### src/rtl/bcd_updown_stopwatch.sv
// BCD up/down stopwatch with a button-driven direction FSM, a power-of-two tick
// prescaler, saturate/wrap limits, preset load and a multiplexed active-low
// 7-segment display driver. The count, LEDs and display outputs are all registered.
module bcd_updown_stopwatch #(
  parameter int DIGITS   = 4,
  parameter int RATE_W   = 5,
  parameter int SCAN_DIV = 100,
  parameter int BLANK    = 10
) (
  input  logic                  clk,
  input  logic                  rst,
  input  logic [3:0]            btn,
  input  logic [RATE_W-1:0]     rate,
  input  logic                  wrap_en,
  input  logic                  load_en,
  input  logic [4*DIGITS-1:0]   load_val,
  output logic [4*DIGITS-1:0]   count,
  output logic [2:0]            led,
  output logic [6:0]            seg,
  output logic [DIGITS-1:0]     an
);

  // The prescaler must reach 2**(2**RATE_W - 1) - 1 at the slowest rate.
  localparam int PW = (1 << RATE_W) - 1;
  localparam int SW = $clog2(SCAN_DIV);
  localparam int DW = (DIGITS > 1) ? $clog2(DIGITS) : 1;

  localparam logic [4*DIGITS-1:0] ALL9    = {DIGITS{4'h9}};
  localparam logic [SW-1:0]       BLANK_S = SW'(BLANK);
  localparam logic [SW-1:0]       END_S   = SW'(SCAN_DIV - BLANK);
  localparam logic [SW-1:0]       LAST_S  = SW'(SCAN_DIV - 1);
  localparam logic [DW-1:0]       LAST_D  = DW'(DIGITS - 1);
  localparam logic [PW-1:0]       ONE_P   = PW'(1);

  typedef enum logic [1:0] {
    DIR_STOP = 2'd0,
    DIR_UP   = 2'd1,
    DIR_DOWN = 2'd2
  } dir_t;

  // ---------------------------------------------------------------------------
  // Input synchronisers
  // ---------------------------------------------------------------------------
  logic [3:0]        btn_meta_q, btn_sync_q;
  logic [RATE_W-1:0] rate_meta_q, rate_sync_q;

  // Two-flop synchronisers for the asynchronous buttons and rate select.
  always_ff @(posedge clk) begin
    if (rst) begin
      btn_meta_q  <= '0;
      btn_sync_q  <= '0;
      rate_meta_q <= '0;
      rate_sync_q <= '0;
    end else begin
      btn_meta_q  <= btn;
      btn_sync_q  <= btn_meta_q;
      rate_meta_q <= rate;
      rate_sync_q <= rate_meta_q;
    end
  end

  logic clear_req;
  assign clear_req = btn_sync_q[3];

  // ---------------------------------------------------------------------------
  // Direction FSM
  // ---------------------------------------------------------------------------
  dir_t dir_q, dir_d;

  // Direction state register.
  always_ff @(posedge clk) begin
    if (rst) begin
      dir_q <= DIR_STOP;
    end else begin
      dir_q <= dir_d;
    end
  end

  // Next direction: clear and stop beat up, up beats down; no button holds.
  always_comb begin
    dir_d = dir_q;
    if (btn_sync_q[3] || btn_sync_q[2]) begin
      dir_d = DIR_STOP;
    end else if (btn_sync_q[1]) begin
      dir_d = DIR_UP;
    end else if (btn_sync_q[0]) begin
      dir_d = DIR_DOWN;
    end
  end

  // ---------------------------------------------------------------------------
  // Tick prescaler
  // ---------------------------------------------------------------------------
  logic [PW-1:0] presc_q, presc_d;
  logic [PW-1:0] presc_thr;
  logic          tick;

  // 2**rate - 1; at the top rate the shift overflows to 0 and the
  // subtraction wraps to all-ones, which is exactly the wanted threshold.
  assign presc_thr = (ONE_P << rate_sync_q) - ONE_P;
  assign tick      = (dir_d != DIR_STOP) && (presc_q >= presc_thr);

  // Prescaler next state: idle while stopped or clearing, restart on tick.
  always_comb begin
    presc_d = presc_q + ONE_P;
    if (clear_req || (dir_d == DIR_STOP) || tick) begin
      presc_d = '0;
    end
  end

  // Prescaler register.
  always_ff @(posedge clk) begin
    if (rst) begin
      presc_q <= '0;
    end else begin
      presc_q <= presc_d;
    end
  end

  // ---------------------------------------------------------------------------
  // BCD arithmetic: ripple carry/borrow across digits, saturated preset
  // ---------------------------------------------------------------------------
  logic [4*DIGITS-1:0] count_q, count_d;
  logic [4*DIGITS-1:0] inc_val, dec_val, load_sat;
  logic [DIGITS:0]     carry, borrow;
  logic                all_nine, all_zero;

  assign carry[0]  = 1'b1;
  assign borrow[0] = 1'b1;

  generate
    for (genvar gi = 0; gi < DIGITS; gi++) begin : g_digit
      logic [3:0] cur_dig;
      logic [3:0] pre_dig;
      assign cur_dig = count_q[4*gi +: 4];
      assign pre_dig = load_val[4*gi +: 4];

      // A digit moves only when every lower digit is at its rollover value.
      assign carry[gi+1]  = carry[gi]  && (cur_dig == 4'd9);
      assign borrow[gi+1] = borrow[gi] && (cur_dig == 4'd0);

      assign inc_val[4*gi +: 4] = !carry[gi]         ? cur_dig :
                                  (cur_dig == 4'd9)  ? 4'd0    : cur_dig + 4'd1;
      assign dec_val[4*gi +: 4] = !borrow[gi]        ? cur_dig :
                                  (cur_dig == 4'd0)  ? 4'd9    : cur_dig - 4'd1;

      // Non-BCD preset digits are clamped so the count stays legal BCD.
      assign load_sat[4*gi +: 4] = (pre_dig > 4'd9) ? 4'd9 : pre_dig;
    end
  endgenerate

  assign all_nine = carry[DIGITS];
  assign all_zero = borrow[DIGITS];

  // Count next state: clear, then preset (which swallows a coincident tick),
  // then a tick in the freshly updated direction with wrap/saturate at limits.
  always_comb begin
    count_d = count_q;
    if (clear_req) begin
      count_d = '0;
    end else if (load_en) begin
      count_d = load_sat;
    end else if (tick) begin
      if (dir_d == DIR_UP) begin
        if (!all_nine) begin
          count_d = inc_val;
        end else if (wrap_en) begin
          count_d = '0;
        end
      end else begin
        if (!all_zero) begin
          count_d = dec_val;
        end else if (wrap_en) begin
          count_d = ALL9;
        end
      end
    end
  end

  // LED next state reflects the count and direction being registered now.
  logic [2:0] led_q, led_d;
  logic       at_limit;

  assign at_limit = !wrap_en &&
                    (((count_d == ALL9) && (dir_d == DIR_UP)) ||
                     ((count_d == '0)   && (dir_d == DIR_DOWN)));

  always_comb begin
    led_d = {at_limit, dir_d == DIR_UP, dir_d == DIR_DOWN};
  end

  // Count and LED registers.
  always_ff @(posedge clk) begin
    if (rst) begin
      count_q <= '0;
      led_q   <= '0;
    end else begin
      count_q <= count_d;
      led_q   <= led_d;
    end
  end

  // ---------------------------------------------------------------------------
  // Display multiplexer
  // ---------------------------------------------------------------------------
  logic [SW-1:0]     scan_q, scan_d;
  logic [DW-1:0]     digit_q, digit_d;
  logic [DIGITS-1:0] an_q, an_d;
  logic [6:0]        seg_q, seg_d;
  logic [3:0]        show_dig;

  function automatic logic [6:0] seg_lut(input logic [3:0] d);
    logic [6:0] p;
    case (d)
      4'd0:    p = 7'h40;
      4'd1:    p = 7'h79;
      4'd2:    p = 7'h24;
      4'd3:    p = 7'h30;
      4'd4:    p = 7'h19;
      4'd5:    p = 7'h12;
      4'd6:    p = 7'h02;
      4'd7:    p = 7'h78;
      4'd8:    p = 7'h00;
      4'd9:    p = 7'h10;
      default: p = 7'h7F;
    endcase
    return p;
  endfunction

  assign show_dig = count_q[{digit_d, 2'b00} +: 4];

  // Scan/digit sequencing; an and seg are computed from the next scan
  // position so both registers change on the same edge as the scan counter.
  always_comb begin
    scan_d  = (scan_q == LAST_S) ? '0 : scan_q + SW'(1);
    digit_d = digit_q;
    if (scan_q == LAST_S) begin
      digit_d = (digit_q == LAST_D) ? '0 : digit_q + DW'(1);
    end
    an_d = ~(DIGITS'(1) << digit_d);
    if ((scan_d < BLANK_S) || (scan_d >= END_S)) begin
      an_d = '1;
    end
    // The segment pattern is latched once per slot so a count change
    // mid-slot never produces a torn digit.
    seg_d = seg_q;
    if (scan_d == BLANK_S) begin
      seg_d = seg_lut(show_dig);
    end
  end

  // Display registers.
  always_ff @(posedge clk) begin
    if (rst) begin
      scan_q  <= '0;
      digit_q <= '0;
      an_q    <= '1;
      seg_q   <= 7'h7F;
    end else begin
      scan_q  <= scan_d;
      digit_q <= digit_d;
      an_q    <= an_d;
      seg_q   <= seg_d;
    end
  end

  assign count = count_q;
  assign led   = led_q;
  assign seg   = seg_q;
  assign an    = an_q;

endmodule

### config.mk
export PLATFORM = asap7
export DESIGN_NAME = bcd_updown_stopwatch
export DESIGN_NICKNAME = d
export VERILOG_FILES = /design/src/rtl/bcd_updown_stopwatch.sv
export SDC_FILE = /design/constraint.sdc
export NUM_CORES = 1
export LEC_CHECK = 0
export ABC_AREA = 1
export BUFFER_PORTS_ARGS = -buffer_cell BUFx2_ASAP7_75t_R
export CELL_PAD_IN_SITES_DETAIL_PLACEMENT = 1
export CELL_PAD_IN_SITES_GLOBAL_PLACEMENT = 1
export CORE_ASPECT_RATIO = 1.4
export CORE_MARGIN = 1.5
export CORE_UTILIZATION = 51
export CORNER = WC
export DETAILED_ROUTE_END_ITERATION = 6
export GPL_TIMING_DRIVEN = 0
export PLACE_DENSITY = 0.9
export SLEW_MARGIN = 10
export SYNTH_ARGS = -nofsm -noshare
export SYNTH_HDL_FRONTEND = slang
export SYNTH_SLANG_ARGS = --single-unit
### constraint.sdc
# times in ps, capacitances in fF
create_clock -name clk -period 975 [get_ports clk]
set_input_delay 243.75 -clock clk [delete_from_list [all_inputs] [get_ports clk]]
set_output_delay 243.75 -clock clk [all_outputs]
set_load 5 [all_outputs]
### asap7_excerpts/config.mk
# Excerpt of asap7/config.mk
# A value set with ?= is a default, which the design's own settings replace.
export DONT_USE_CELLS          = *x1p*_ASAP7* *xp*_ASAP7*
export DONT_USE_CELLS          += SDF* ICG*
export IO_PLACER_H             ?= M4
export IO_PLACER_V             ?= M5
export PLACE_DENSITY ?= 0.60
export MIN_ROUTING_LAYER       ?= M2
export MIN_CLK_ROUTING_LAYER   ?= M4
export MAX_ROUTING_LAYER       ?= M7
### asap7_excerpts/tech.lef
# Excerpt of asap7/lef/asap7_tech_1x_201209.lef
LAYER M2
  TYPE ROUTING ;
  DIRECTION HORIZONTAL ;
  WIDTH 0.018 ;
  PITCH 0.045 0.036 ;
END M2
LAYER M3
  TYPE ROUTING ;
  DIRECTION VERTICAL ;
  PITCH 0.036 ;
  WIDTH 0.018 ;
END M3
LAYER M4
  TYPE ROUTING ;
  DIRECTION HORIZONTAL ;
  PITCH 0.048 ;
  WIDTH 0.024 ;
END M4
LAYER M5
  TYPE ROUTING ;
  DIRECTION VERTICAL ;
  PITCH 0.048 ;
  WIDTH 0.024 ;
END M5
LAYER M6
  TYPE ROUTING ;
  DIRECTION HORIZONTAL ;
  PITCH 0.064 ;
  WIDTH 0.032 ;
END M6
LAYER M7
  TYPE ROUTING ;
  DIRECTION VERTICAL ;
  PITCH 0.064 ;
  WIDTH 0.032 ;
  TYPE ROUTING ;
  DIRECTION VERTICAL ;
END M7
# Excerpt of asap7/lef/asap7sc7p5t_28_R_1x_220121a.lef
SITE asap7sc7p5t
  CLASS CORE ;
  SIZE 0.054 BY 0.270 ;
END asap7sc7p5t
### asap7_excerpts/setRC.tcl
# Excerpt of asap7/setRC.tcl
# Resistance in kohm and capacitance in fF, per um of wire. Final timing uses extracted values instead.
set_layer_rc -layer M2 -resistance 4.62311E-02 -capacitance 1.84542E-01
set_layer_rc -layer M3 -resistance 3.63251E-02 -capacitance 1.53955E-01
set_layer_rc -layer M4 -resistance 2.03083E-02 -capacitance 1.89434E-01
set_layer_rc -layer M5 -resistance 1.93005E-02 -capacitance 1.71593E-01
set_layer_rc -layer M6 -resistance 1.18619E-02 -capacitance 1.76146E-01
set_layer_rc -layer M7 -resistance 1.25311E-02 -capacitance 1.47030E-01
set_wire_rc -signal -resistance 3.23151E-02 -capacitance 1.73323E-01
set_wire_rc -clock -resistance 5.13971E-02 -capacitance 1.44549E-01
### asap7_excerpts/cells.lib
/* Excerpt of the cell library that the flow read, with its values unchanged. Cells: for some kinds
   of gate, the type with the most total area after synthesis of the first run. It also covers part
   of the worst setup path after synthesis of the first run. Some of that path's arcs have their
   delay table, in full. All files have the units and conditions of the first. Everything else is
   left out. */
/* asap7/lib/NLDM/asap7sc7p5t_AO_RVT_SS_nldm_211120.lib.gz */
library (asap7sc7p5t_AO_RVT_SS_nldm_211120) {
  delay_model : table_lookup;
  capacitive_load_unit (1,ff);
  leakage_power_unit : "1pW";
  time_unit : "1ps";
  voltage_unit : "1V";
  nom_temperature : 100;
  nom_voltage : 0.63;
  operating_conditions (PVT_0P63V_100C) {
    process : 1;
    temperature : 100;
    voltage : 0.63;
  }
  cell (AOI21x1_ASAP7_75t_R) {
    area : 0.11664;
    leakage_power () {
      value : 1808.77;
    }
    pin (Y) {
      direction : output;
      function : "(!A1 * !B) + (!A2 * !B)";
    }
    pin (A1) {
      direction : input;
      capacitance : 1.02945;
    }
    pin (A2) {
      direction : input;
      capacitance : 0.885352;
    }
    pin (B) {
      direction : input;
      capacitance : 1.06635;
    }
  }
}
/* asap7/lib/NLDM/asap7sc7p5t_INVBUF_RVT_SS_nldm_220122.lib.gz */
library (asap7sc7p5t_INVBUF_RVT_SS_nldm_211120) {
  cell (INVx1_ASAP7_75t_R) {
    area : 0.04374;
    leakage_power () {
      value : 707.158;
    }
    pin (Y) {
      direction : output;
      function : "!A";
    }
    pin (A) {
      direction : input;
      capacitance : 0.578766;
    }
  }
}
/* asap7/lib/NLDM/asap7sc7p5t_SEQ_RVT_SS_nldm_220123.lib */
library (asap7sc7p5t_SEQ_RVT_SS_nldm_220123) {
  cell (DFFHQNx1_ASAP7_75t_R) {
    area : 0.2916;
    leakage_power () {
      value : 3148.24;
    }
    pin (QN) {
      direction : output;
      function : "IQN";
    }
    pin (CLK) {
      direction : input;
      capacitance : 0.446638;
    }
    pin (D) {
      direction : input;
      capacitance : 0.524726;
    }
    ff (IQN,IQNN) {
      clocked_on : "CLK";
      next_state : "!D";
    }
  }
}
/* asap7/lib/NLDM/asap7sc7p5t_SIMPLE_RVT_SS_nldm_211120.lib.gz */
library (asap7sc7p5t_SIMPLE_RVT_SS_nldm_211120) {
  lu_table_template (delay_template_7x7_x1) {
    variable_1 : input_net_transition;
    variable_2 : total_output_net_capacitance;
  }
  cell (NAND2x1_ASAP7_75t_R) {
    area : 0.08748;
    leakage_power () {
      value : 1019.9;
    }
    pin (Y) {
      direction : output;
      function : "(!A) + (!B)";
    }
    pin (A) {
      direction : input;
      capacitance : 0.924899;
    }
    pin (B) {
      direction : input;
      capacitance : 0.924444;
    }
  }
  cell (NAND3x1_ASAP7_75t_R) {
    area : 0.16038;
    pin (Y) {
      direction : output;
      function : "(!A) + (!B) + (!C)";
      timing () {
        related_pin : "A";
        timing_sense : negative_unate;
        timing_type : combinational;
        cell_rise (delay_template_7x7_x1) {
          index_1 ("5, 10, 20, 40, 80, 160, 320");
          index_2 ("0.72, 1.44, 2.88, 5.76, 11.52, 23.04, 46.08");
          values ( \
            "14.386, 19.5142, 29.0084, 47.6538, 84.6931, 158.278, 305.634", \
            "15.8649, 20.9056, 30.6953, 49.3426, 86.5955, 160.107, 307.557", \
            "19.3449, 24.2808, 33.9947, 52.8632, 89.8683, 163.606, 310.923", \
            "25.4703, 31.375, 41.0953, 60.2667, 97.364, 171.105, 318.871", \
            "33.9441, 41.9611, 54.8731, 74.7559, 111.279, 185.693, 333.177", \
            "46.1533, 56.7409, 74.4634, 101.657, 142.172, 215.606, 363.222", \
            "64.2031, 78.7458, 102.556, 139.255, 194.451, 277.651, 424.71" \
          );
        }
      }
    }
    pin (A) {
      direction : input;
      capacitance : 1.2053;
    }
    pin (B) {
      direction : input;
      capacitance : 1.17111;
    }
    pin (C) {
      direction : input;
      capacitance : 1.11928;
    }
  }
  cell (NOR2x1_ASAP7_75t_R) {
    area : 0.08748;
    leakage_power () {
      value : 1352.53;
    }
    pin (Y) {
      direction : output;
      function : "(!A * !B)";
      timing () {
        related_pin : "B";
        timing_sense : negative_unate;
        timing_type : combinational;
        cell_fall (delay_template_7x7_x1) {
          index_1 ("5, 10, 20, 40, 80, 160, 320");
          index_2 ("0.72, 1.44, 2.88, 5.76, 11.52, 23.04, 46.08");
          values ( \
            "10.1934, 13.9223, 20.9734, 34.9962, 62.8774, 118.555, 229.875", \
            "11.8605, 15.5936, 22.746, 36.7519, 64.6009, 120.45, 231.687", \
            "15.4593, 19.281, 26.4083, 40.5106, 68.3756, 124.102, 235.211", \
            "20.5977, 25.8017, 33.9297, 48.0459, 75.9674, 131.651, 242.712", \
            "27.8939, 35.2207, 46.3748, 63.4005, 91.3216, 146.939, 257.706", \
            "38.4387, 48.4326, 64.1508, 87.6635, 122.453, 178.686, 287.481", \
            "53.7454, 67.3051, 89.0294, 120.683, 169.392, 239.551, 352.34" \
          );
        }
      }
    }
    pin (A) {
      direction : input;
      capacitance : 0.940205;
    }
    pin (B) {
      direction : input;
      capacitance : 0.955654;
    }
  }
  cell (OR3x1_ASAP7_75t_R) {
    area : 0.08748;
    pin (Y) {
      direction : output;
      function : "(A) + (B) + (C)";
      timing () {
        related_pin : "A";
        timing_sense : positive_unate;
        timing_type : combinational;
        cell_rise (delay_template_7x7_x1) {
          index_1 ("5, 10, 20, 40, 80, 160, 320");
          index_2 ("0.72, 1.44, 2.88, 5.76, 11.52, 23.04, 46.08");
          values ( \
            "19.2508, 24.1277, 33.4729, 51.9733, 88.7676, 162.32, 309.397", \
            "20.996, 25.8969, 35.2861, 53.7709, 90.582, 164.125, 311.192", \
            "24.4764, 29.3513, 38.6338, 57.1479, 93.9769, 167.518, 314.589", \
            "29.8602, 34.7739, 44.2274, 62.7723, 99.6396, 173.184, 320.258", \
            "37.109, 42.1131, 51.5927, 70.1864, 107.098, 180.652, 327.74", \
            "46.7594, 51.9287, 61.4441, 80.0881, 117.126, 190.811, 337.932", \
            "58.7727, 64.4175, 74.1775, 92.8254, 129.798, 203.563, 350.795" \
          );
        }
      }
    }
    pin (A) {
      direction : input;
      capacitance : 0.549179;
    }
    pin (B) {
      direction : input;
      capacitance : 0.510903;
    }
    pin (C) {
      direction : input;
      capacitance : 0.511424;
    }
  }
}
## The excerpt's cells in the synthesized netlist of the first run

Instances and area:

| library cell | number | area (µm²) |
|---|---|---|
| DFFHQNx1 | 90 | 26.244 |
| AOI21x1 | 79 | 9.215 |
| NOR2x1 | 91 | 7.961 |
| NAND2x1 | 89 | 7.786 |
| INVx1 | 145 | 6.342 |
| NAND3x1 | 28 | 4.491 |
| OR3x1 | 13 | 1.137 |
| types not in the excerpt (31) | 374 | 38.943 |
| total | 909 | 102.118 |

## Cell delays on the worst setup path before layout of the first run

No wires, ideal clock.

- Path type: reg2reg
- Clock arrival at the launching flip-flop: 0.0 ps

Arcs:

| library cell | timing arc | transitions | slew at the input (ps) | fanout | load (fF) | cell delay (ps) |
|---|---|---|---|---|---|---|
| DFFHQNx1 | CLK -> QN | rise -> rise | 0.0 | 5 | 4.24 | 97.2 |
| NOR2x1 | A -> Y | rise -> fall | 76.9 | 2 | 1.50 | 38.5 |
| NAND2x1 | B -> Y | fall -> rise | 38.1 | 3 | 2.39 | 35.2 |
| NOR2x1 | B -> Y | rise -> fall | 45.9 | 3 | 2.57 | 33.9 |
| NAND2x1 | B -> Y | fall -> rise | 42.5 | 3 | 2.39 | 36.7 |
| NOR2x1 | B -> Y | rise -> fall | 47.1 | 2 | 1.50 | 27.8 |
| NAND2x1 | B -> Y | fall -> rise | 37.2 | 3 | 1.98 | 32.1 |
| OR3x1 | A -> Y | rise -> rise | 42.1 | 3 | 2.39 | 41.4 |
| NOR2x1 | B -> Y | rise -> fall | 39.4 | 3 | 1.58 | 26.4 |
| AND2x2 | B -> Y | fall -> fall | 36.0 | 2 | 2.49 | 42.8 |
| NAND2x2 | B -> Y | fall -> rise | 20.7 | 3 | 3.36 | 24.3 |
| NOR2x2 | B -> Y | rise -> fall | 38.1 | 7 | 4.21 | 29.1 |
| AND3x2 | A -> Y | fall -> fall | 41.6 | 5 | 3.13 | 41.9 |
| AND2x4 | B -> Y | fall -> fall | 22.1 | 4 | 3.21 | 33.7 |
| NAND3x1 | A -> Y | fall -> rise | 15.9 | 3 | 1.98 | 26.5 |
| NOR2x1 | B -> Y | rise -> fall | 48.3 | 3 | 2.29 | 33.0 |
| XOR2x2 | A -> Y | fall -> fall | 40.4 | 1 | 0.95 | 48.7 |
| NOR2x1 | B -> Y | fall -> rise | 16.9 | 1 | 0.52 | 14.3 |

- Data arrival time: 663.5 ps
- Required time: 945.4 ps
- Setup slack: 281.9 ps

==> summary.md, run 1 <==
| Metric | Value |
|---|---|
| Outcome | finished clean |
| Worst vdd ir | 0.8697 mV |
| Async S/R FF share, synth | 0% |
| Fill count | 1555 |
| Wirelength, routed | 2193 µm |
| Final hold vios | 0 |
| Fin crit share | 77.90% |
| Hold buffers post-CTS | 0 |
| Via count | about 7400 |
| HPWL Detailed | 1827 µm |
| Number of routed nets with antenna violations | 0 |
| Fmax | 1.317 GHz |
| IO Count | 59 |
| Sw Share | 33.64% |
| Largest net degree at the start of global routing | 18 |
| Syn nets | 938 |
| Iteration-0 DRC Markers | between 100 and 150 |
| Crit path launch | presc_q[0] |
| R2r setup slk | 215 ps |
| Antenna diodes | 0 |
| Finished Layout Cells | 1104 |
| Seq/Total Area, Yosys | between 20% and 30% |
| Setup violators final | 0 |
| Worst Setup End Kind | register |
| Hold WC Path Type | register to register |
| Count of different cell masters after synthesis | 38 |
| Pwr dens | 1724 mW/mm² |
| Cell Rows | 61 |
| Most frequent cells in the layout | INVx1 (145), NOR2x1 (91), DFFHQNx1 (90), NAND2x1 (89), BUFx2 (81) |
| Design Area, Final | 112.1 µm² |
| Vias in the first global route | 7581 |
| Leading cell type in the layout, fill and taps excluded | INVx1 |
| Switching power | approximately 0.000065 W |
| Max_cap viols | 0 |
| Root buf cell | BUFx4 |
| Dpl cells | 1088 |
| Die area | about 300 µm² |
| Average cell area after synthesis | roughly 0.11 µm² |
| Crit Path Class | register to register |
| Setup Fix Bufs, Post-CTS | 0 |
| Core area | 196.6 µm² |
| Top FF cell, synth | DFFHQNx1 |
| H-tree levels | 3 |
| DP Area | 109.8 µm² |
| Cell Area, Synth | ~100 µm² |
| Clk_skew | 8.551 ps |
| Nets | roughly 1000 |
| CTS tree | built |
| Clock power frac | 26.8% |
| First-pass GRT wire length | 3559 µm |
| Layout area overhead | 9.809% |
| Tightest Pin Transition | around 150 ps |
| TritonRoute pass-1 iters | 4 |
| Final slew viol count | 0 |
| DR WL/cell | between 1.5 and 2 µm |
| Clk Latency, worst-skew pair | 98 ps |
| Via density | 6.676 |
| Total congestion overflow | 0 |
| Hold_sp | btn_meta_q[3] |
| Period minus WS final | 759.5 ps |
| Relative slew slack | between 50 and 60% |
| Logic gate share of total power | between 20% and 30% |
| Synth Register Bits | 90 |
| Cells after Synth | 909 |
| CP Launch Type | register |
| CTS Buffer Depth | 2 |
| DRC errors left | 0 |
| Crit path required time | 1050 ps |
| Post-CTS sizing | 0 |
| Number of port buffers | 57 |
| Initial core utilization | 51.95% |
| Die H | 19.74 µm |
| Critical path fanouts, max | 7 |
| Power Total | a little under 0.0002 W |
| Final hold slack | slightly below 70 ps |
| Seq pwr share | 46.3% |
| GP Congestion | between 0.5 and 0.6 |
| Leakage | between 1000 and 1500 nW |
| Share of cells above drive strength 1 | 25.66% |
| RSZ-0062 raised after global routing | no |
| Internal power | ~0.00013 W |
| Worst EP arrival | 835 ps |
| Setup TNS | 0 ps |
| Yosys Warn Count | 1 |
| Startpoint of the worst register-to-register path | presc_q[0] |
| Chip width | ~15 µm |
| Clock tree sinks | 90 |
| Total GRT Usage | 9.125% |
| Total CTS buffers | 9 |
| Clock slew at reported path FFs | 47 ps |
[path summary, 6_finish.rpt]
check,to,depth (start not counted)
setup / recovery,presc_q[29],17
hold / removal,btn_sync_q[3],1
setup reg to reg,presc_q[29],17
hold reg to reg,btn_sync_q[3],1
[flip-flops by register name (all words and copies together), names as in the netlist]
name         count
seg              7
rate_meta_q      5
btn_meta_q       4
presc_q         31
digit_q          2
scan_q           7
btn_sync_q       4
dir_q            2
led              3
rate_sync_q      5
an               4
count           16
[synthesized netlist by cell type, types with 2 or more instances]
master	n	area share (%)
AO21x1	66	5.7
AO32x1	2	0.23
NOR3x1	7	1.1
AOI22x1	5	0.71
INVx1	145	6.2
OR3x1	13	1.1
AND4x1	6	0.60
AND3x1	54	4.6
NOR2x1	91	7.8
BUFx3	5	0.43
OAI21x1	41	4.7
INVx3	3	0.21
OR4x1	7	0.70
AOI21x1	79	9.0
AOI211x1	2	0.34
NAND2x2	6	0.86
OA21x2	29	2.9
NOR2x2	9	1.3
BUFx2	24	1.7
DFFHQNx1	90	26
BUFx12f	4	1.0
BUFx6f	4	0.57
XOR2x2	18	2.8
OAI22x1	4	0.57
NAND3x1	28	4.4
AND2x2	58	5.0
OA22x2	2	0.29
NAND2x1	89	7.6
INVx2	9	0.51
[cell type report]
cell class | instances | area [µm²] | share of cell area (%)
Buffer | 37 | 3.820 | 3.407
Sequential cell | 90 | 26.24 | 23.40
Inverter | 159 | 7.305 | 6.514
Multi-Input combinational cell | 623 | 64.75 | 57.74
Tap cell | 122 | 3.558 | 3.173
Clock inverter | 6 | 1.268 | 1.131
Clock buffer | 10 | 1.035 | 0.9232
Timing Repair Buffer | 57 | 4.155 | 3.706
[stage by stage]
stage | util [%] | worst slack [ps]
4_1_cts | 57.05 | 214.0
3_5_place_dp | 55.88 | 222.8
5_1_grt | 57.05 | 180.0
3_3_place_gp | 55.88 | 232.9
6_report | 57.05 | 215.5
2_1_floorplan | - | 281.9
[per-layer routing]
layer / wire, µm / vias to the layer above / GRT usage (%)
M7: 0 / - / 0
M5: 56 / 0 / 1.766
M6: 0 / 0 / 0
M2: 715 / 4060 / 15.48
M1: - / 3053 / -
M3: 1327 / 205 / 23.89
M4: 94 / 52 / 1.996
[cells by family after synthesis]
family          share of synthesized area (%)
buf+inv                                 10.89
flops                                   25.70
simple gates                            35.68
compound gates                          24.74
xor+xnor                                2.984
[critical path, stage by stage (launching register included)]
cell      delay [ps]
DFFHQNx1         115
NOR2x1            41
NAND2x1           38
NOR2x1            37
NAND2x1           39
NOR2x1            30
NAND2x1           37
OR3x1             45
NOR2x1            31
AND2x2            46
NAND2x2           26
NOR2x2            32
AND3x2            46
AND2x4            37
NAND3x1           30
NOR2x1            36
XOR2x2            50
NOR2x1            15
[power groups by stage]
stage	sequential, W	combinational, W	clock, W
after floorplan	0.0000929	0.0000437	0
after global placement	0.0000933	0.0000513	0
after detailed placement	0.0000933	0.0000519	0
after CTS	0.0000896	0.0000520	0.0000525
after global routing	0.0000897	0.0000543	0.0000549
final	0.0000896	0.0000520	0.0000518
(Power assumes the default switching activity.)
==> run 2: changes to the inputs <==
CORE_UTILIZATION = 43   (was 51)
PLACE_DENSITY = 0.81   (was 0.9)
clock period = 615 ps   (was 975 ps; I/O delays follow)
==> run 2 against run 1 <==
Effect of this change:
- the run now ends with setup timing unresolved
- worst setup slack lost 330 ps
- highest routed layer unchanged
- clock skew shrank 1.5 ps
- die area grew 15%
- clock power grew 84%
- critical endpoint is now led[2]
- sequential power grew 57%
==> summary.md, run 2 (synthesis results as in run 1) <==
| Metric | Value |
|---|---|
| Clk_skew | 7.072 ps |
| Buffers & Inverters on Critical Path | 5 |
| Iteration-0 DRC Markers | 123 |
| First-pass GRT wire length | 3715 µm |
| Setup ws final | -118.2 ps |
| Share of cells above drive strength 1 | 34.72% |
| Crit-path cells | BUFx12 -> NAND2x2 -> OAI21x1 -> OAI21x1 -> BUFx3 -> AO21x1 -> OA21x2 -> NAND3x1 -> INVx1 -> NAND2x1 -> NOR2x1 -> OAI21x1 -> BUFx6f -> BUFx6f -> AO21x1 -> AOI21x1 -> AOI21x1 -> NOR2x1 -> NAND2x1 -> AOI21x1 |
| CP max stage cell | DFFHQNx1 |
| RSZ-0062 raised after global routing | yes |
| Layout area overhead | 19.69% |
| DR WL M4 | around 100 µm |
| Root buf cell | BUFx4 |
| Violated checks | setup timing |
| Die area | 340.3 µm² |
| Total CTS buffers | 9 |
| Pwr dens | 2705 mW/mm² |
| Initial core utilization | 43.56% |
| Fill count | 1722 |
| Leading cell type in the layout, fill and taps excluded | INVx1 |
| Worst EP arrival | 810 ps |
| Delay-heaviest family, CP | compound AO/OA/AOI/OAI gates |
| Final hold vios | 0 |
| Antenna diodes | 0 |
| GR Util M3 | 21.34% |
| H-tree levels | 3 |
| Finished Layout Cells | around 1200 |
| Final slew viol count | 0 |
| Setup violators final | 47 |
| Max stage delay on crit path | 87 ps |
| Outcome | finished with violations |
| Max FFs per register | 31 |
| Max_cap viols | 0 |
| Setup TNS | -1949 ps |
| Wirelength, routed | 2419 µm |
| Vias in the first global route | between 7000 and 8000 |
| HPWL Detailed | between 1500 and 2000 µm |
| Via density | 6.483 |
| Critical path fanouts, max | 10 |
| Period minus WS final | 733.2 ps |
| CTS tree | built |
| Number of routed nets with antenna violations | 0 |
| CTS Buffer Depth | 2 |
| Power Total | 0.0003306 W |
| Worst Setup End Kind | register |
| Largest net degree at the start of global routing | 17 |
| M2 Usage GRT | 14.55% |
| Reg with most FFs | presc_q |
| Cell Rows | 67 |
| Busiest grt layer | M3 |
| Hold WC Path Type | register to register |
| M4 GRT Util | 2.013% |
| Crit Path Class | register to register |
| Most frequent cells in the layout | INVx1 (131), BUFx2 (127), DFFHQNx1 (89), NOR2x1 (83), NAND2x1 (82) |
| IO Count | 59 |
| GP Congestion | 0.5426 |
| Total GRT Usage | 8.366% |
| CP Launch Type | register |
| Fmax | between 1 and 1.5 GHz |
| TritonRoute pass-1 iters | 3 |
| Core area | 234.4 µm² |
| Worst vdd ir | 1.118 mV |
| Clock tree sinks | 90 |
| Nets | 1081 |
| Crit path required time | 691 ps |
| Dpl cells | 1100 |
| M3 WL | 1452 µm |
| Tightest Pin Transition | 145.4 ps |
| Fin crit share | 119.2% |
| Chip width | 16.02 µm |
| Via count | 7721 |
| Clk Latency, worst-skew pair | 99 ps |
| Total congestion overflow | 0 |
| Number of port buffers | 57 |
| Leakage | 1683 nW |
| Clock slew at reported path FFs | 44 ps |
| M2 wire length | 809 µm |
| DRC errors left | 0 |
| DR WL/cell | 2.031 µm |
| Relative slew slack | 54.57% |
| Die H | around 21 µm |
[run 2: worst paths after layout]
kind	from	end	slack, ps	cells past startpoint
max	rate_sync_q[1]	led[2]	-118	20
min	btn_meta_q[0]	btn_sync_q[0]	68	1
max reg2reg	rate_sync_q[1]	led[2]	-118	20
min reg2reg	btn_meta_q[0]	btn_sync_q[0]	68	1
[run 2: per-stage QoR]
step	area, µm²	setup slack, ps	util (%)	hold slack [ps]
after floorplan	103.2	-73.35	-	71.70
after global placement	111.3	-125.1	47.46	71.82
after detailed placement	111.3	-128.9	47.46	72.47
after CTS	120.0	-97.33	51.17	67.85
after global routing	122.2	-138.4	52.13	69.66
final	122.2	-118.2	52.13	67.76
[run 2: where the power goes]
part / internal, W / total, W / leakage [nW] / switching, W
Clock: 0.0000422 / 0.0000953 / 36.9 / 0.0000530
Sequential: 0.000139 / 0.000141 / 245 / 0.00000216
Combinational: 0.0000406 / 0.0000940 / 1400 / 0.0000520
[run 2: worst reg2reg max path, delay by kind of cell (launching register included)]
kind	cells	stage delay [ps]
AO/OA/AOI/OAI	9	279
buffers and inverters	5	193
AND/OR/NAND/NOR	6	153
flip-flops	1	87
[run 2: repair_timing]
item | 4_1_cts | 5_1_grt
endpoints found under the setup margin | 55 | 55
resized for setup | 50 | 25
hold buffers | 0 | 0
setup buffers | 49 | 19
cloned | 6 | 1
pin swaps | 46 | 26
[run 2: layout make-up]
| cell class | instances | area (µm²) | area share [%] |
|---|---|---|---|
| inverter | 159 | 7.800 | 6.382 |
| sequential | 90 | 26.26 | 21.48 |
| clock inverter | 4 | 0.6853 | 0.5607 |
| timing repair inverter | 1 | 0.08748 | 0.07157 |
| tap | 134 | 3.907 | 3.197 |
| clock buffer | 12 | 1.589 | 1.300 |
| timing repair buffer | 131 | 10.82 | 8.851 |
| buffer | 37 | 4.155 | 3.400 |
| multi-input combinational | 623 | 66.92 | 54.75 |
[run 2: routing by layer]
| metal | up-vias | share of wire (%) |
|---|---|---|
| M2 | 4270 | 33 |
| M6 | 0 | 0 |
| M5 | 0 | 2.4 |
| M7 | - | 0 |
| M1 | 3196 | - |
| M4 | 56 | 4.1 |
| M3 | 199 | 60 |
==> run 3: changes to the inputs <==
--- a/config.mk
+++ b/config.mk
@@ -9,2 +9,3 @@
 export BUFFER_PORTS_ARGS = -buffer_cell BUFx2_ASAP7_75t_R
+export CAP_MARGIN = 10
 export CELL_PAD_IN_SITES_DETAIL_PLACEMENT = 1
==> constraint.sdc (replaced) <==
# times in ps, capacitances in fF
create_clock -name clk -period 615 [get_ports clk]
set_input_delay 30.75 -clock clk [delete_from_list [all_inputs] [get_ports clk]]
set_output_delay 30.75 -clock clk [all_outputs]
set_load 5 [all_outputs]
==> run 3 against run 2 <==
Effect of this change:
- the flow still finishes with violations (setup timing)
- sequential power barely moved
- critical path depth did not move
- final cell count rose by 2.4%
- largest power group unchanged
- worst setup slack got worse by 1.1 ps
- core utilization rose by 1.0 points
- clock power barely moved
- hold slack got worse by 61 ps
- die area did not move
- first-iteration DRC count rose by 11%
- sequential share of layout area fell by 0.40 points
- cell area rose by 1.9%
- clock-buffer cell count did not move
==> summary.md, run 3 (synthesis results as in run 1) <==
| Metric | Value |
|---|---|
| Via count | 7958 |
| GP Congestion | 0.5426 |
| Iteration-0 DRC Markers | approximately 140 |
| Crit Path Class | register to register |
| Fin crit share | 119.4% |
| Cell Rows | 67 |
| Vias in the first global route | 7783 |
| Setup ws final | -119.2 ps |
| Total GRT Usage | under 10% |
| DR top layer | M5 |
| Core area | 234.4 µm² |
| Reg with most FFs | presc_q |
| CP Launch Type | register |
| Final hold vios | 0 |
| H-tree levels | 3 |
| DR WL M4 | 111 µm |
| Hold WC Path Type | input pin to register |
| Finished Layout Cells | 1219 |
| R2R Path End | led[2] |
| Violated checks | setup timing |
| Nets | between 1000 and 1500 |
| Die H | 21.23 µm |
| Total CTS buffers | 9 |
| M2 wire length | 827 µm |
| M3 WL | 1496 µm |
| Setup TNS | -1917 ps |
| Setup violators final | 46 |
| Die area | 340.3 µm² |
| DRC errors left | 0 |
| Critical path fanouts, max | 8 |
| Clock tree sinks | 90 |
| HPWL Detailed | 1833 µm |
| Antenna diodes | 0 |
| CTS tree | built |
| Wirelength, routed | 2488 µm |
| Dpl cells | 1100 |
| Number of routed nets with antenna violations | 0 |
| Chip width | roughly 16 µm |
| Final Core Density | 53.13% |
| Startpoint of the worst register-to-register path | rate_sync_q[0] |
| Via density | 6.528 |
| CTS Buffer Depth | 2 |
| Max FFs per register | 31 |
| IO Count | between 50 and 60 |
| Layout area overhead | 21.99% |
| Final slew viol count | 0 |
| Tightest Pin Transition | 150.9 ps |
| RSZ-0062 raised after global routing | yes |
| Share of cells above drive strength 1 | ~37% |
| Clk Latency, worst-skew pair | 99 ps |
| Leakage | approximately 1700 nW |
| Total congestion overflow | 0 |
| DR WL/cell | 2.041 µm |
| Clock slew at reported path FFs | between 40 and 50 ps |
| Worst vdd ir | 1.127 mV |
| Outcome | finished with violations |
| Max_cap viols | 0 |
| Period minus WS final | 734.2 ps |
| R2r setup slk | -119 ps |
| Power Total | ~0.00033 W |
| Fmax | 1.362 GHz |
| Number of port buffers | 57 |
| Worst EP arrival | around 800 ps |
| First-pass GRT wire length | 3773 µm |
| Worst Setup End Kind | register |
| Crit path launch | rate_sync_q[0] |
| Relative slew slack | 52.84% |
| CP endpoint | led[2] |
| Leading cell type in the layout, fill and taps excluded | BUFx2 |
| Initial core utilization | approximately 44% |
| Most frequent cells in the layout | BUFx2 (153), INVx1 (131), DFFHQNx1 (89), NAND2x1 (82), NOR2x1 (80) |
| Root buf cell | BUFx4 |
| Pwr dens | 2676 mW/mm² |
| Worst r2r path cells | 20 |
| TritonRoute pass-1 iters | 4 |
| Clk_skew | 7.294 ps |
| Crit path required time | 691 ps |
| Largest net degree at the start of global routing | 17 |
[run 3: cell types whose count changed in the layout (fill, tap and decap cells not counted)]
cell and change:
NOR2x1 -3, AND3x4 +1, AND3x2 -1, BUFx2 +26, NOR2x2 +3, BUFx3 +2
[run 3: final cells by class]
type | count | area, µm²
tap | 134 | 3.907
clock buffer | 12 | 1.589
clock inverter | 4 | 0.6853
multi-input combinational | 623 | 67.20
timing repair inverter | 1 | 0.08748
timing repair buffer | 159 | 12.89
inverter | 159 | 7.800
buffer | 37 | 4.155
sequential | 90 | 26.26
fill | 1727 | 109.9
[run 3: repair_timing]
item | in CTS | in global routing
hold buffers | 23 | 2
pin swaps | 46 | 27
endpoints found under the setup margin | 55 | 55
gates cloned | 6 | 1
hold endpoints to repair | 12 | 2
resized for setup | 50 | 30
setup buffers | 49 | 22
[run 3: worst min path at each step]
stage / start / endpoint / slack [ps] / cells after the start
after floorplan: btn[3] / btn_meta_q[3] / 42 / 1
after global placement: btn[3] / btn_meta_q[3] / 68 / 2
after detailed placement: rate[2] / rate_meta_q[2] / 69 / 2
after CTS: load_val[15] / count[13] / 4 / 5
after global routing: btn[1] / btn_meta_q[1] / 1 / 4
final: load_val[3] / count[2] / 7 / 4
[run 3: power breakdown]
part | leakage (nW) | internal (W) | total, W | switching [W]
Combinational | 1440 | 0.0000423 | 0.0000965 | 0.0000528
Sequential | 245 | 0.000139 | 0.000141 | 0.00000218
Clock | 36.9 | 0.0000422 | 0.0000955 | 0.0000532
Total | 1720 | 0.000223 | 0.000333 | 0.000108
[run 3: worst max-delay path, cell delays in order (launching register included)]
cell	delay [ps]
DFFHQNx1	89
BUFx12	54
NAND2x2	33
OAI21x1	27
OAI21x1	44
BUFx3	44
AO21x1	28
OA21x2	37
NAND3x1	21
INVx1	21
NAND2x1	20
NOR2x1	27
OAI21x1	27
BUFx6f	39
BUFx6f	33
AO21x1	37
AOI21x1	29
AOI21x1	24
NOR2x1	27
NAND2x1	19
AOI21x1	22
[run 3: metal layers]
| layer | vias to the layer above | global-route usage [%] |
|---|---|---|
| M2 | 4424 | 14.82 |
| M3 | 229 | 21.64 |
| M1 | 3252 | - |
| M6 | 0 | 0 |
| M4 | 53 | 2.058 |
| M7 | - | 0 |
| M5 | 0 | 1.628 |
[run 3: stage by stage]
| step | instance area, µm² | hold slack [ps] | setup WS, ps |
|---|---|---|---|
| after floorplan | 103.2 | 41.70 | -73.35 |
| after global placement | 111.3 | 67.68 | -125.1 |
| after detailed placement | 111.3 | 68.56 | -128.9 |
| after CTS | 121.6 | 4.083 | -97.33 |
| after global routing | 124.6 | 1.216 | -138.1 |
| final | 124.6 | 6.774 | -119.2 |
